`config.mk`:
```
export PLATFORM = asap7
export DESIGN_NAME = axil_reg_slave
export DESIGN_NICKNAME = d
export VERILOG_FILES = /design/src/rtl/axil_reg_slave.sv
export SDC_FILE = /design/constraint.sdc
export NUM_CORES = 1
export LEC_CHECK = 0
export BUFFER_PORTS_ARGS = -buffer_cell BUFx4_ASAP7_75t_R
export CAP_MARGIN = 10
export CORE_AREA = 0.8 0.8 14.2 19.7
export CORNER = WC
export CTS_BUF_LIST = BUFx4_ASAP7_75t_R BUFx8_ASAP7_75t_R
export CTS_CLUSTER_DIAMETER = 50
export DETAILED_ROUTE_END_ITERATION = 10
export DIE_AREA = 0 0 15 20.5
export PLACE_DENSITY = 0.81
export RECOVER_POWER = 50
export SYNTH_ARGS = -nofsm -noshare
export SYNTH_HDL_FRONTEND = slang
export SYNTH_SLANG_ARGS = --single-unit
```
`constraint.sdc`:
```
# times in ps, capacitances in fF
create_clock -name s0_axi_aclk -period 658 [get_ports s0_axi_aclk]
set_clock_uncertainty 5 [all_clocks]
set_input_delay 32.9 -clock s0_axi_aclk [delete_from_list [all_inputs] [get_ports s0_axi_aclk]]
set_output_delay 32.9 -clock s0_axi_aclk [all_outputs]
set_load 1 [all_outputs]
```
`src/rtl/axil_reg_slave.sv`:
```
// AXI4-Lite responder with three read/write registers and a read-only count of
// accepted writes. Bad addresses and writes to the counter answer SLVERR.
module axil_reg_slave #(
  parameter int DATA_WIDTH = 32,
  parameter int ADDR_WIDTH = 8,
  parameter int RESP_WIDTH = 3,
  parameter int BASE_ADDR  = 0
) (
  input  logic                    s0_axi_aclk,
  input  logic                    s0_axi_areset,
  input  logic [ADDR_WIDTH-1:0]   s0_axi_awaddr,
  input  logic                    s0_axi_awvalid,
  output logic                    s0_axi_awready,
  input  logic [DATA_WIDTH-1:0]   s0_axi_wdata,
  input  logic [DATA_WIDTH/8:0]   s0_axi_wstrb,
  input  logic                    s0_axi_wvalid,
  output logic                    s0_axi_wready,
  output logic [RESP_WIDTH-1:0]   s0_axi_bresp,
  output logic                    s0_axi_bvalid,
  input  logic                    s0_axi_bready,
  input  logic [ADDR_WIDTH-1:0]   s0_axi_araddr,
  input  logic                    s0_axi_arvalid,
  output logic                    s0_axi_arready,
  output logic [DATA_WIDTH-1:0]   s0_axi_rdata,
  output logic [RESP_WIDTH-1:0]   s0_axi_rresp,
  output logic                    s0_axi_rvalid,
  input  logic                    s0_axi_rready
);

  localparam int NB = DATA_WIDTH / 8;
  localparam logic [ADDR_WIDTH-1:0] BASE        = ADDR_WIDTH'(BASE_ADDR);
  localparam logic [RESP_WIDTH-1:0] RESP_OKAY   = '0;
  localparam logic [RESP_WIDTH-1:0] RESP_SLVERR = RESP_WIDTH'(2);

  localparam logic [1:0] W_IDLE      = 2'd0;
  localparam logic [1:0] W_HAVE_ADDR = 2'd1;
  localparam logic [1:0] W_HAVE_DATA = 2'd2;
  localparam logic [1:0] W_RESP      = 2'd3;
  localparam logic [0:0] R_IDLE      = 1'b0;
  localparam logic [0:0] R_DATA      = 1'b1;

  function automatic logic [DATA_WIDTH-1:0] byte_merge(
    input logic [DATA_WIDTH-1:0] old_val,
    input logic [DATA_WIDTH-1:0] new_val,
    input logic [NB-1:0]         strb
  );
    logic [DATA_WIDTH-1:0] res;
    res = old_val;
    for (int b = 0; b < NB; b++)
      if (strb[b]) res[8*b +: 8] = new_val[8*b +: 8];
    return res;
  endfunction

  // rf[3] is the write counter; rf[0..2] are the general registers.
  logic [DATA_WIDTH-1:0] rf [4];

  logic [1:0]            w_state, w_nxt;
  logic [ADDR_WIDTH-1:0] awaddr_q, w_addr;
  logic [DATA_WIDTH-1:0] wdata_q, w_data;
  logic [NB-1:0]         wstrb_q, w_strb;
  logic                  aw_hs, w_hs, commit, w_ok;
  logic [ADDR_WIDTH:0]   w_diff;
  logic [1:0]            w_idx;
  logic                  unused_strb_msb;

  logic [0:0]            r_state, r_nxt;
  logic                  ar_hs, r_ok;
  logic [ADDR_WIDTH:0]   r_diff;
  logic [1:0]            r_idx;

  assign unused_strb_msb = s0_axi_wstrb[NB];

  assign aw_hs = s0_axi_awvalid & s0_axi_awready;
  assign w_hs  = s0_axi_wvalid & s0_axi_wready;

  // A handshake on the committing edge bypasses the holding register.
  always_comb begin
    w_addr = aw_hs ? s0_axi_awaddr : awaddr_q;
    w_data = w_hs ? s0_axi_wdata : wdata_q;
    w_strb = w_hs ? s0_axi_wstrb[NB-1:0] : wstrb_q;
    w_diff = {1'b0, w_addr} - {1'b0, BASE};
    w_idx  = w_diff[3:2];
    w_ok   = !w_diff[ADDR_WIDTH] && (w_diff[ADDR_WIDTH-1:4] == '0) &&
             (w_diff[1:0] == 2'b00) && (w_idx != 2'd3);
  end

  always_comb begin
    w_nxt = w_state;
    case (w_state)
      W_IDLE: begin
        if (aw_hs && w_hs)  w_nxt = W_RESP;
        else if (aw_hs)     w_nxt = W_HAVE_ADDR;
        else if (w_hs)      w_nxt = W_HAVE_DATA;
      end
      W_HAVE_ADDR: if (w_hs)  w_nxt = W_RESP;
      W_HAVE_DATA: if (aw_hs) w_nxt = W_RESP;
      default: if (s0_axi_bvalid && s0_axi_bready) w_nxt = W_IDLE;
    endcase
  end

  assign commit = (w_state != W_RESP) && (w_nxt == W_RESP);

  always_ff @(posedge s0_axi_aclk) begin
    if (aw_hs) awaddr_q <= s0_axi_awaddr;
    if (w_hs) begin
      wdata_q <= s0_axi_wdata;
      wstrb_q <= s0_axi_wstrb[NB-1:0];
    end
  end

  // Readys and valids are registered from the next state so they are all low in reset.
  always_ff @(posedge s0_axi_aclk) begin
    if (s0_axi_areset) begin
      w_state        <= W_IDLE;
      s0_axi_awready <= 1'b0;
      s0_axi_wready  <= 1'b0;
      s0_axi_bvalid  <= 1'b0;
      s0_axi_bresp   <= RESP_OKAY;
    end else begin
      w_state        <= w_nxt;
      s0_axi_awready <= (w_nxt == W_IDLE) || (w_nxt == W_HAVE_DATA);
      s0_axi_wready  <= (w_nxt == W_IDLE) || (w_nxt == W_HAVE_ADDR);
      s0_axi_bvalid  <= (w_nxt == W_RESP);
      if (commit) s0_axi_bresp <= w_ok ? RESP_OKAY : RESP_SLVERR;
    end
  end

  always_ff @(posedge s0_axi_aclk) begin
    if (s0_axi_areset) begin
      for (int i = 0; i < 4; i++) rf[i] <= '0;
    end else if (commit && w_ok) begin
      rf[w_idx] <= byte_merge(rf[w_idx], w_data, w_strb);
      rf[3]     <= rf[3] + 1'b1;
    end
  end

  assign ar_hs  = s0_axi_arvalid & s0_axi_arready;
  assign r_diff = {1'b0, s0_axi_araddr} - {1'b0, BASE};
  assign r_idx  = r_diff[3:2];
  assign r_ok   = !r_diff[ADDR_WIDTH] && (r_diff[ADDR_WIDTH-1:4] == '0) &&
                  (r_diff[1:0] == 2'b00);

  always_comb begin
    r_nxt = r_state;
    case (r_state)
      R_IDLE:  if (ar_hs) r_nxt = R_DATA;
      default: if (s0_axi_rvalid && s0_axi_rready) r_nxt = R_IDLE;
    endcase
  end

  // rf is sampled before any same-edge write lands, so reads see the old value.
  always_ff @(posedge s0_axi_aclk) begin
    if (s0_axi_areset) begin
      r_state        <= R_IDLE;
      s0_axi_arready <= 1'b0;
      s0_axi_rvalid  <= 1'b0;
      s0_axi_rdata   <= '0;
      s0_axi_rresp   <= RESP_OKAY;
    end else begin
      r_state        <= r_nxt;
      s0_axi_arready <= (r_nxt == R_IDLE);
      s0_axi_rvalid  <= (r_nxt == R_DATA);
      if (ar_hs) begin
        s0_axi_rdata <= r_ok ? rf[r_idx] : '0;
        s0_axi_rresp <= r_ok ? RESP_OKAY : RESP_SLVERR;
      end
    end
  end

endmodule

```
==> results.py, run 1 <==
metrics = {
    "worst_setup_path": {
        "cp_data_arrival_time_ps": 693,
        "crit_slowest_cell": "AND3x1",
        "slowest_delay_ps": 115,
        "path_cells": "INVx1 -> AND2x2 -> AOI22x1 -> NOR3x1 -> AND3x1 -> AO21x1",
        "cp-start-kind": "register",
        "crit_required_ps": 770,
        "worstPathMaxFanout": 17,
        "endpoint_kind": "register",
        "crit_type": "reg -> reg",
    },
    "grt": {
        "grt_pass1_vias": 9930,
        "grt_overflow": 0,
        "gr-usage-all-layers_pct": 11.5,
        "grt_max_degree": 78,
        "grt_pass1_wl_mm": 4.71,
    },
    "routing": {
        "drt_iter0_markers": 335,
        "firstDrtPassIters": 4,
        "antenna_left": 0,
        "remaining_drc_errors": 0,
        "vias": 10800,
        "wl_mm": 2.96,
        "vias_per_cell": 7.11,
        "drt-wirelength-per-cell_um": 1.95,
    },
    "flow_run": {
        "max_cap_viol_count": 0,
    },
    "timing": {
        "fmax_mhz": 1720,
        "hold_violations": 0,
        "slew_violations": 77,
        "finalSetupViolations": 0,
        "setup-tns-final_ps": 0,
        "tightest_slew_ps": 424,
        "fin_crit_sh_pct": 88.2,
        "relSlewSlack_pct": -32.4,
        "finalCriticalPeriod_ps": 580,
        "rsz0062_at_grt": "no",
    },
    "logic_synthesis": {
        "yosys_register_bits": 213,
        "yosysWarnings": 1,
        "avgSynthCellArea_um2": 0.123,
        "syn-instance-count": 1199,
        "synth_area_um2": 148,
        "synthDistinctLibCells": 29,
        "yosysSeqAreaShare_pct": 42.0,
    },
    "clocking": {
        "cts-root-buf": "BUFx4",
        "cts-buffers-inserted": 24,
        "cts_tree": "done",
        "clk_pin_slew_worst_paths_ps": 25,
        "postCtsResizedCells": 0,
        "clkLatencyLatePin_ps": 141,
        "cts_setup_buffers": 0,
        "ctsHoldBuffers": 139,
        "clock-sinks": 213,
        "htreeDepth": 1,
        "cts_buffer_depth": 3,
    },
    "floorplan": {
        "num_rows": 69,
        "ios": 103,
        "dieHeight_um": 20.5,
        "dieArea_um2": 308,
        "start_util_pct": 59.4,
        "core_area_um2": 248,
        "dieWidth_um": 15,
    },
    "finish": {
        "multi_input_area_um2": 70.1,
        "drive_above_1_share_pct": 39.9,
        "final_cell_count_no_fill": 1518,
        "mostFrequentLayoutCells": "DFFHQNx1, BUFx2, INVx1, AND3x1, AO21x1",
        "ff_latch_area_um2": 62.1,
        "syn_to_final_growth_pct": 15.3,
        "nFillCells": 1241,
        "nNetsFinal": 1425,
        "diodes": 0,
        "final_common_cell": "DFFHQNx1",
    },
    "min_path": {
        "hp-class": "in -> reg",
    },
    "power": {
        "irDropWorstVdd_mv": 1.39,
        "power_mw": 0.660,
        "power_density_nw_per_um2": 3880,
        "p_leak_nw": 2270,
    },
    "status": {
        "status": "finished with violations",
        "failed_checks": "slew limit",
    },
    "placed_design": {
        "portBuffers": 97,
        "dp.cells": 1336,
        "place.gp.congestion": 0.635,
        "place_hpwl_mm": 1.88,
    },
}
-- through the flow --
stage | hold WS, ps | instance area, µm² | worst slack, ps | utilization [%]
floorplan | 45.0 | 148 | 143 | -
global placement | 82.3 | 154 | 110 | 62.1
detailed placement | 83.6 | 154 | 106 | 62.1
CTS | 2.00 | 170 | 105 | 68.6
global route | 1.23 | 170 | 56.0 | 68.6
finish | 6.16 | 170 | 77.8 | 68.6
-- worst paths after layout --
kind / from / depth (start not counted) / end / slack [ps]
setup / recovery: s0_axi_awready$_SDFF_PP0_ / 6 / rf[2][30]$_SDFFCE_PN0P_ / 78
hold reg to reg: s0_axi_rresp[1]$_SDFFE_PP0P_ / 1 / s0_axi_rresp[1]$_SDFFE_PP0P_ / 85
setup reg to reg: s0_axi_awready$_SDFF_PP0_ / 6 / rf[2][30]$_SDFFCE_PN0P_ / 78
hold / removal: s0_axi_wvalid / 5 / wstrb_q[3]$_DFF_P_ / 6
-- report_power, final --
part | total, mW | switching (mW) | internal [mW]
Combinational | 0.0976 | 0.0470 | 0.0489
Sequential | 0.330 | 0.00668 | 0.323
Clock | 0.232 | 0.100 | 0.132
Total | 0.660 | 0.154 | 0.504
-- critical path, delay by kind of cell, from the launching register on --
kind	cells	cell delay (ps)
buffers and inverters	1	52
flip-flops	1	110
AND/OR/NAND/NOR	3	274
AO/OA/AOI/OAI	2	112
-- registers in the layout, summed over array words and instances (netlist names), 2 cells and up --
register	count
s0_axi_rdata	32
w_state	2
awaddr_q	8
wstrb_q	4
rf	128
wdata_q	32
-- per-layer routing --
layer	share of wire [%]	wire length (µm)	up-vias	track usage, %
M7	0	0	-	0
M6	0	0	0	0
M5	2.6	78	0	2.30
M4	9.5	282	107	2.08
M3	53	1560	614	26.1
M2	35	1040	5744	25.1
M1	-	-	4321	-
-- cell families (layout without fill, tap and decap cells) --
kind of cell	Yosys count	count (layout)	share of synthesized area, %
compound gates	300	300	20.6
flops	213	213	42.0
simple gates	395	395	24.4
other cells	1	4	0.0296
buf+inv	268	446	10.5
xor+xnor	22	22	2.41
-- final cells by class --
class                      instances  share of cell area [%]
tie                                4                   0.103
clock buffer                      41                    3.48
multi-input combinational        717                    41.1
sequential                       213                    36.5
inverter                         152                    3.91
tap                              138                    2.36
timing repair buffer             253                    12.5
-- Yosys cell counts --
cell type / count / share of area (%)
AOI211x1: 3 / 0.36
AND4x1: 3 / 0.21
AOI22x1: 1 / 0.099
XOR2x2: 13 / 1.4
OR5x1: 30 / 2.4
INVx1: 150 / 4.4
NOR2x1: 25 / 1.5
OAI21x1: 11 / 0.87
XNOR2x1: 2 / 0.24
BUFx6f: 2 / 0.20
NOR3x1: 4 / 0.43
OA211x2: 66 / 5.2
BUFx4f: 5 / 0.39
AND2x2: 56 / 3.3
OR3x2: 1 / 0.069
NAND2x1: 104 / 6.2
OR3x1: 27 / 1.6
BUFx2: 109 / 5.4
OR5x2: 1 / 0.089
OA21x2: 103 / 7.1
DFFHQNx1: 213 / 42
OR4x1: 19 / 1.3
INVx2: 2 / 0.079
AOI21x1: 3 / 0.24
AND3x1: 116 / 6.9
TIELOx1: 1 / 0.030
AO21x1: 113 / 6.7
XNOR2x2: 7 / 0.76
OR2x2: 9 / 0.53
Power figures use the tool's default switching activity.
==> run 2, diff against run 1 <==
==> constraint.sdc (replaced) <==
# times in ps, capacitances in fF
create_clock -name s0_axi_aclk -period 590 [get_ports s0_axi_aclk]
set_clock_uncertainty 5 [all_clocks]
set_input_delay 29.5 -clock s0_axi_aclk [delete_from_list [all_inputs] [get_ports s0_axi_aclk]]
set_output_delay 29.5 -clock s0_axi_aclk [all_outputs]
set_load 1 [all_outputs]
==> run 2 against run 1 <==
- the flow still finishes with violations (slew limit)
- critical path depth shrank 1
- setup slack lost 40 ps
- first-iteration DRC count shrank 29%
- clock power grew 10%
- worst hold slack is essentially flat
- critical path type unchanged
- core utilization grew 0.66 points
==> results.py, run 2 (same netlist as run 1, synthesis figures left out) <==
metrics = {
    "placed_design": {
        "place.gp.congestion": 0.614,
        "pre_cts_ws_ps": 45.8,
        "portBuffers": 97,
        "place_hpwl_mm": 1.91,
    },
    "floorplan": {
        "dieHeight_um": 20.5,
        "start_util_pct": 59.4,
        "ios": 103,
        "num_rows": 69,
        "dieArea_um2": 308,
        "core_area_um2": 248,
        "dieWidth_um": 15,
    },
    "finish": {
        "top_regs": "rf x128, s0_axi_rdata x32, wdata_q x32",
        "largest_reg_flops": 128,
        "nFillCells": 1223,
        "diodes": 0,
        "final_common_cell": "DFFHQNx1",
        "ff_latch_area_um2": 62.1,
        "syn_to_final_growth_pct": 16.4,
        "multi_input_area_um2": 70.1,
        "drive_above_1_share_pct": 40.8,
        "nNetsFinal": 1446,
        "mostFrequentLayoutCells": "DFFHQNx1, BUFx2, INVx1, AND3x1, AO21x1",
        "top_register": "rf",
    },
    "power": {
        "power_switching_mw": 0.171,
        "p_int_mw": 0.563,
        "swShare_pct": 23.2,
        "irDropWorstVdd_mv": 1.79,
        "power_density_nw_per_um2": 4280,
        "pwr-share-seq_pct": 50.1,
        "p_leak_nw": 2300,
        "p_comb_share_pct": 15.0,
        "clkPwrFrac_pct": 34.8,
    },
    "status": {
        "status": "finished with violations",
        "failed_checks": "slew limit",
    },
    "timing": {
        "fin_hold_ws_ps": 6.12,
        "finalCriticalPeriod_ps": 552,
        "rsz0062_at_grt": "no",
        "finalSetupViolations": 0,
        "hold_violations": 0,
        "slew_violations": 32,
        "worst_slack_ps": 37.6,
        "fin_crit_sh_pct": 93.6,
        "fmax_mhz": 1810,
        "tightest_slew_ps": 327,
        "relSlewSlack_pct": -2.07,
        "setup-tns-final_ps": 0,
    },
    "worst_setup_path": {
        "endpoint_kind": "register",
        "cp-start-kind": "register",
        "reg2reg_depth": 5,
        "worstPathMaxFanout": 14,
        "crit_type": "reg -> reg",
        "slowest_delay_ps": 113,
        "path_cells": "OA21x2 -> OR3x1 -> NOR3x1 -> AND3x1 -> AO21x1",
        "reg2reg_from": "s0_axi_awready$_SDFF_PP0_",
        "r2r_slack_ps": 38,
        "crit_slowest_cell": "DFFHQNx1",
        "crit_required_ps": 697,
        "cp_data_arrival_time_ps": 659,
        "reg2reg_to": "rf[0][5]$_SDFFCE_PN0P_",
    },
    "routing": {
        "firstDrtPassIters": 5,
        "vias_per_cell": 7.05,
        "antenna_left": 0,
        "drt-wirelength-per-cell_um": 1.94,
        "remaining_drc_errors": 0,
        "drt_iter0_markers": 237,
        "vias": 10800,
        "wl_mm": 2.99,
    },
    "clocking": {
        "postCtsResizedCells": 0,
        "clock-sinks": 213,
        "cts-buffers-inserted": 24,
        "cts_tree": "done",
        "clkLatencyLatePin_ps": 138,
        "clk_pin_slew_worst_paths_ps": 23,
        "ctsHoldBuffers": 143,
        "cts_buffer_depth": 3,
        "htreeDepth": 1,
        "cts_setup_buffers": 0,
        "cts-root-buf": "BUFx4",
    },
    "flow_run": {
        "max_cap_viol_count": 0,
    },
    "grt": {
        "grt_max_degree": 73,
        "grt_pass1_wl_mm": 4.80,
        "gr-usage-all-layers_pct": 11.8,
        "grt_pass1_vias": 10200,
        "grt_overflow": 0,
    },
    "min_path": {
        "min-delay-start": "s0_axi_areset",
        "hp-class": "in -> reg",
        "hold_depth": 6,
        "hold_end": "rf[3][30]$_DFFE_PP_",
    },
}
-- run 2: cell types whose count changed in the layout (fill, tap and decap cells not counted) --
cell / delta
BUFx2: +20
BUFx3: -2
BUFx8: +2
BUFx4: -3
INVx2: +1
INVx1: -1
BUFx6f: +2
-- run 2: how the worst max path moves through the flow --
stage                         startpoint  slack, ps                       to
2_1_floorplan         rf[3][7]$_DFFE_PP_         75      rf[3][23]$_DFFE_PP_
3_3_place_gp   s0_axi_awready$_SDFF_PP0_         48  rf[0][30]$_SDFFCE_PN0P_
3_5_place_dp   s0_axi_awready$_SDFF_PP0_         46  rf[0][26]$_SDFFCE_PN0P_
4_1_cts        s0_axi_awready$_SDFF_PP0_         44  rf[0][13]$_SDFFCE_PN0P_
5_1_grt        s0_axi_awready$_SDFF_PP0_         18  rf[0][13]$_SDFFCE_PN0P_
6_report       s0_axi_awready$_SDFF_PP0_         38   rf[0][5]$_SDFFCE_PN0P_
-- run 2: layout make-up --
class / instances / share of cell area (%)
sequential: 213 / 36.1
tie: 4 / 0.102
tap: 138 / 2.34
inverter: 152 / 3.88
clock buffer: 39 / 3.42
multi-input combinational: 717 / 40.7
timing repair buffer: 274 / 13.4
-- run 2: critical path: cells and delay by family (launching register included) --
kind	cells	cell delay, ps
and+or+nand+nor	3	300
DFF	1	113
AOI/OAI and AO/OA	2	103
-- run 2: per-stage QoR --
stage / utilization [%] / cells / area [µm²] / power, mW
after CTS: 69.2 / 1535 / 172 / 0.735
after detailed placement: 62.6 / 1353 / 156 / 0.467
final: 69.2 / 1537 / 172 / 0.736
after global placement: 62.6 / 1353 / 156 / 0.466
after global routing: 69.2 / 1537 / 172 / 0.754
after floorplan: - / 1202 / 148 / 0.458
-- run 2: power by group through the flow --
stage | Combinational, mW | Clock (mW) | Sequential (mW)
final | 0.111 | 0.256 | 0.369
after floorplan | 0.0790 | 0 | 0.379
after detailed placement | 0.0869 | 0 | 0.380
after global placement | 0.0861 | 0 | 0.380
after CTS | 0.109 | 0.257 | 0.369
after global routing | 0.116 | 0.269 | 0.369
-- run 2: routing by layer --
layer,wire [µm],GRT usage [%],part of all wire [%],up-vias
M3,1570,26.4,52,595
M7,0,0,0,-
M2,1050,25.7,35,5793
M5,76,2.20,2.5,0
M1,-,-,-,4362
M4,289,2.27,9.7,93
M6,0,0,0,0
==> run 3, diff against run 2 <==
--- a/config.mk
+++ b/config.mk
@@ -13,7 +13,7 @@
 export CTS_CLUSTER_DIAMETER = 50
 export DETAILED_ROUTE_END_ITERATION = 10
 export DIE_AREA = 0 0 15 20.5
-export PLACE_DENSITY = 0.81
+export PLACE_DENSITY = 0.82
 export RECOVER_POWER = 50
 export SYNTH_ARGS = -nofsm -noshare
 export SYNTH_HDL_FRONTEND = slang
==> run 3 against run 2 <==
- the flow still finishes with violations (slew limit)
- design area fell by 0.57%
- routed wire length fell by 0.60%
- core utilization fell by 0.39 points
- global-route usage about the same
- combinational power about the same
- largest power group unchanged
==> results.py, run 3 (same netlist as run 1, synthesis figures left out) <==
metrics = {
    "finish": {
        "multi_input_area_um2": 70.1,
        "final_cell_count_no_fill": 1528,
        "nNetsFinal": 1440,
        "diodes": 0,
        "final_common_cell": "DFFHQNx1",
        "drive_above_1_share_pct": 40.4,
        "ff_latch_area_um2": 62.1,
        "top_regs": "rf x128, s0_axi_rdata x32, wdata_q x32",
        "syn_to_final_growth_pct": 15.8,
        "largest_reg_flops": 128,
        "nFillCells": 1210,
        "mostFrequentLayoutCells": "DFFHQNx1, BUFx2, INVx1, AND3x1, AO21x1",
        "top_register": "rf",
    },
    "timing": {
        "setup-tns-final_ps": 0,
        "relSlewSlack_pct": -28.1,
        "fmax_mhz": 1830,
        "finalSetupViolations": 0,
        "fin_crit_sh_pct": 92.6,
        "rsz0062_at_grt": "no",
        "hold_violations": 0,
        "tightest_slew_ps": 410,
        "slew_violations": 86,
        "finalCriticalPeriod_ps": 546,
    },
    "clocking": {
        "clkLatencyLatePin_ps": 137,
        "cts_buffer_depth": 3,
        "cts_tree": "done",
        "clock-sinks": 213,
        "htreeDepth": 1,
        "cts-root-buf": "BUFx4",
        "postCtsResizedCells": 0,
        "cts-buffers-inserted": 24,
        "clk_pin_slew_worst_paths_ps": 23,
    },
    "floorplan": {
        "num_rows": 69,
        "dieArea_um2": 308,
        "start_util_pct": 59.4,
        "dieWidth_um": 15,
        "dieHeight_um": 20.5,
        "core_area_um2": 248,
        "ios": 103,
    },
    "placed_design": {
        "portBuffers": 97,
        "place.gp.congestion": 0.617,
        "place_hpwl_mm": 1.89,
        "dp.cells": 1351,
    },
    "worst_setup_path": {
        "cp-start-kind": "register",
        "path_cells": "INVx2 -> AND2x2 -> AOI22x1 -> BUFx2 -> OR5x1 -> AND3x1 -> AO21x1",
        "cp_num_buf_inv": 2,
        "cp_top_family": "simple AND/OR/NAND/NOR gates",
        "endpoint_kind": "register",
        "path_depth": 7,
        "cp_data_arrival_time_ps": 658,
        "crit_slowest_cell": "DFFHQNx1",
        "crit_required_ps": 702,
        "reg2reg_depth": 7,
        "crit_type": "reg -> reg",
        "slowest_delay_ps": 114,
        "worstPathMaxFanout": 14,
    },
    "min_path": {
        "hold_depth": 4,
        "hp-class": "in -> reg",
    },
    "routing": {
        "antenna_left": 0,
        "drt_iter0_markers": 288,
        "firstDrtPassIters": 4,
        "vias_per_cell": 7.12,
        "wl_mm": 2.97,
        "drt-wirelength-per-cell_um": 1.94,
        "vias": 10900,
        "remaining_drc_errors": 0,
    },
    "flow_run": {
        "max_cap_viol_count": 0,
    },
    "grt": {
        "gr-max-usage-layer": "M3",
        "grt_pass1_vias": 10200,
        "grt_max_degree": 64,
        "grt_overflow": 0,
        "use_m3_pct": 26.7,
        "grt_pass1_wl_mm": 4.79,
        "gr-usage-all-layers_pct": 11.7,
        "grtUsagem2_pct": 25.8,
        "use_m4_pct": 1.88,
    },
    "power": {
        "power_density_nw_per_um2": 4210,
        "irDropWorstVdd_mv": 1.24,
        "power_mw": 0.721,
        "p_leak_nw": 2290,
    },
    "status": {
        "status": "finished with violations",
        "failed_checks": "slew limit",
    },
}
-- run 3: cell count changes in the layout (fill, tap and decap cells not counted) --
cell | before | now
BUFx8 | 26 | 25
BUFx6f | 3 | 2
INVx2 | 2 | 4
BUFx2 | 173 | 167
BUFx3 | 1 | 3
BUFx4 | 109 | 104
-- run 3: worst register-to-register path, stage by stage, from the launching register on --
cell and delay [ps]:
DFFHQNx1 114, INVx2 36, AND2x2 49, AOI22x1 75, BUFx2 84, OR5x1 85
AND3x1 52, AO21x1 26
-- run 3: layer usage --
metal | wire [µm] | part of all wire (%)
M2 | 1050 | 35
M3 | 1570 | 53
M4 | 273 | 9.2
M5 | 74 | 2.5
M6 | 0 | 0
M7 | 0 | 0
-- run 3: through the flow --
stage	hold WS, ps	area, µm²	utilization (%)	setup slack [ps]
global placement	79.8	155	62.6	58.7
global route	1.24	171	68.8	25.5
finish	7.14	171	68.8	43.5
detailed placement	80.1	155	62.6	57.3
CTS	0.0431	171	68.8	54.6
floorplan	41.6	148	-	74.9
-- run 3: cell type report --
type	count	area share, %
tie cells	4	0.102
multi-input cells	717	41.0
well taps	138	2.35
clock buffers	34	3.10
repair buffers	268	13.2
clock inverters	2	0.0682
inverters	152	3.91
flip-flops and latches	213	36.3
-- run 3: final timing paths --
path | endpoint | startpoint | slack (ps)
max reg2reg | rf[0][25]$_SDFFCE_PN0P_ | s0_axi_awready$_SDFF_PP0_ | 44
min | awaddr_q[2]$_DFF_P_ | s0_axi_awvalid | 7
min reg2reg | s0_axi_rresp[1]$_SDFFE_PP0P_ | s0_axi_rresp[1]$_SDFFE_PP0P_ | 84
max | rf[0][25]$_SDFFCE_PN0P_ | s0_axi_awready$_SDFF_PP0_ | 44
-- run 3: what timing repair did --
item / CTS / global route
hold endpoints to repair: 160 / 1
hold buffers: 140 / 1
setup buffers: 0 / 0
-- run 3: report_power, final --
part	internal (mW)	switching, mW	total [mW]	leakage [nW]
registers	0.361	0.00764	0.369	566
clock network	0.133	0.109	0.242	98.8
logic	0.0548	0.0528	0.109	1620
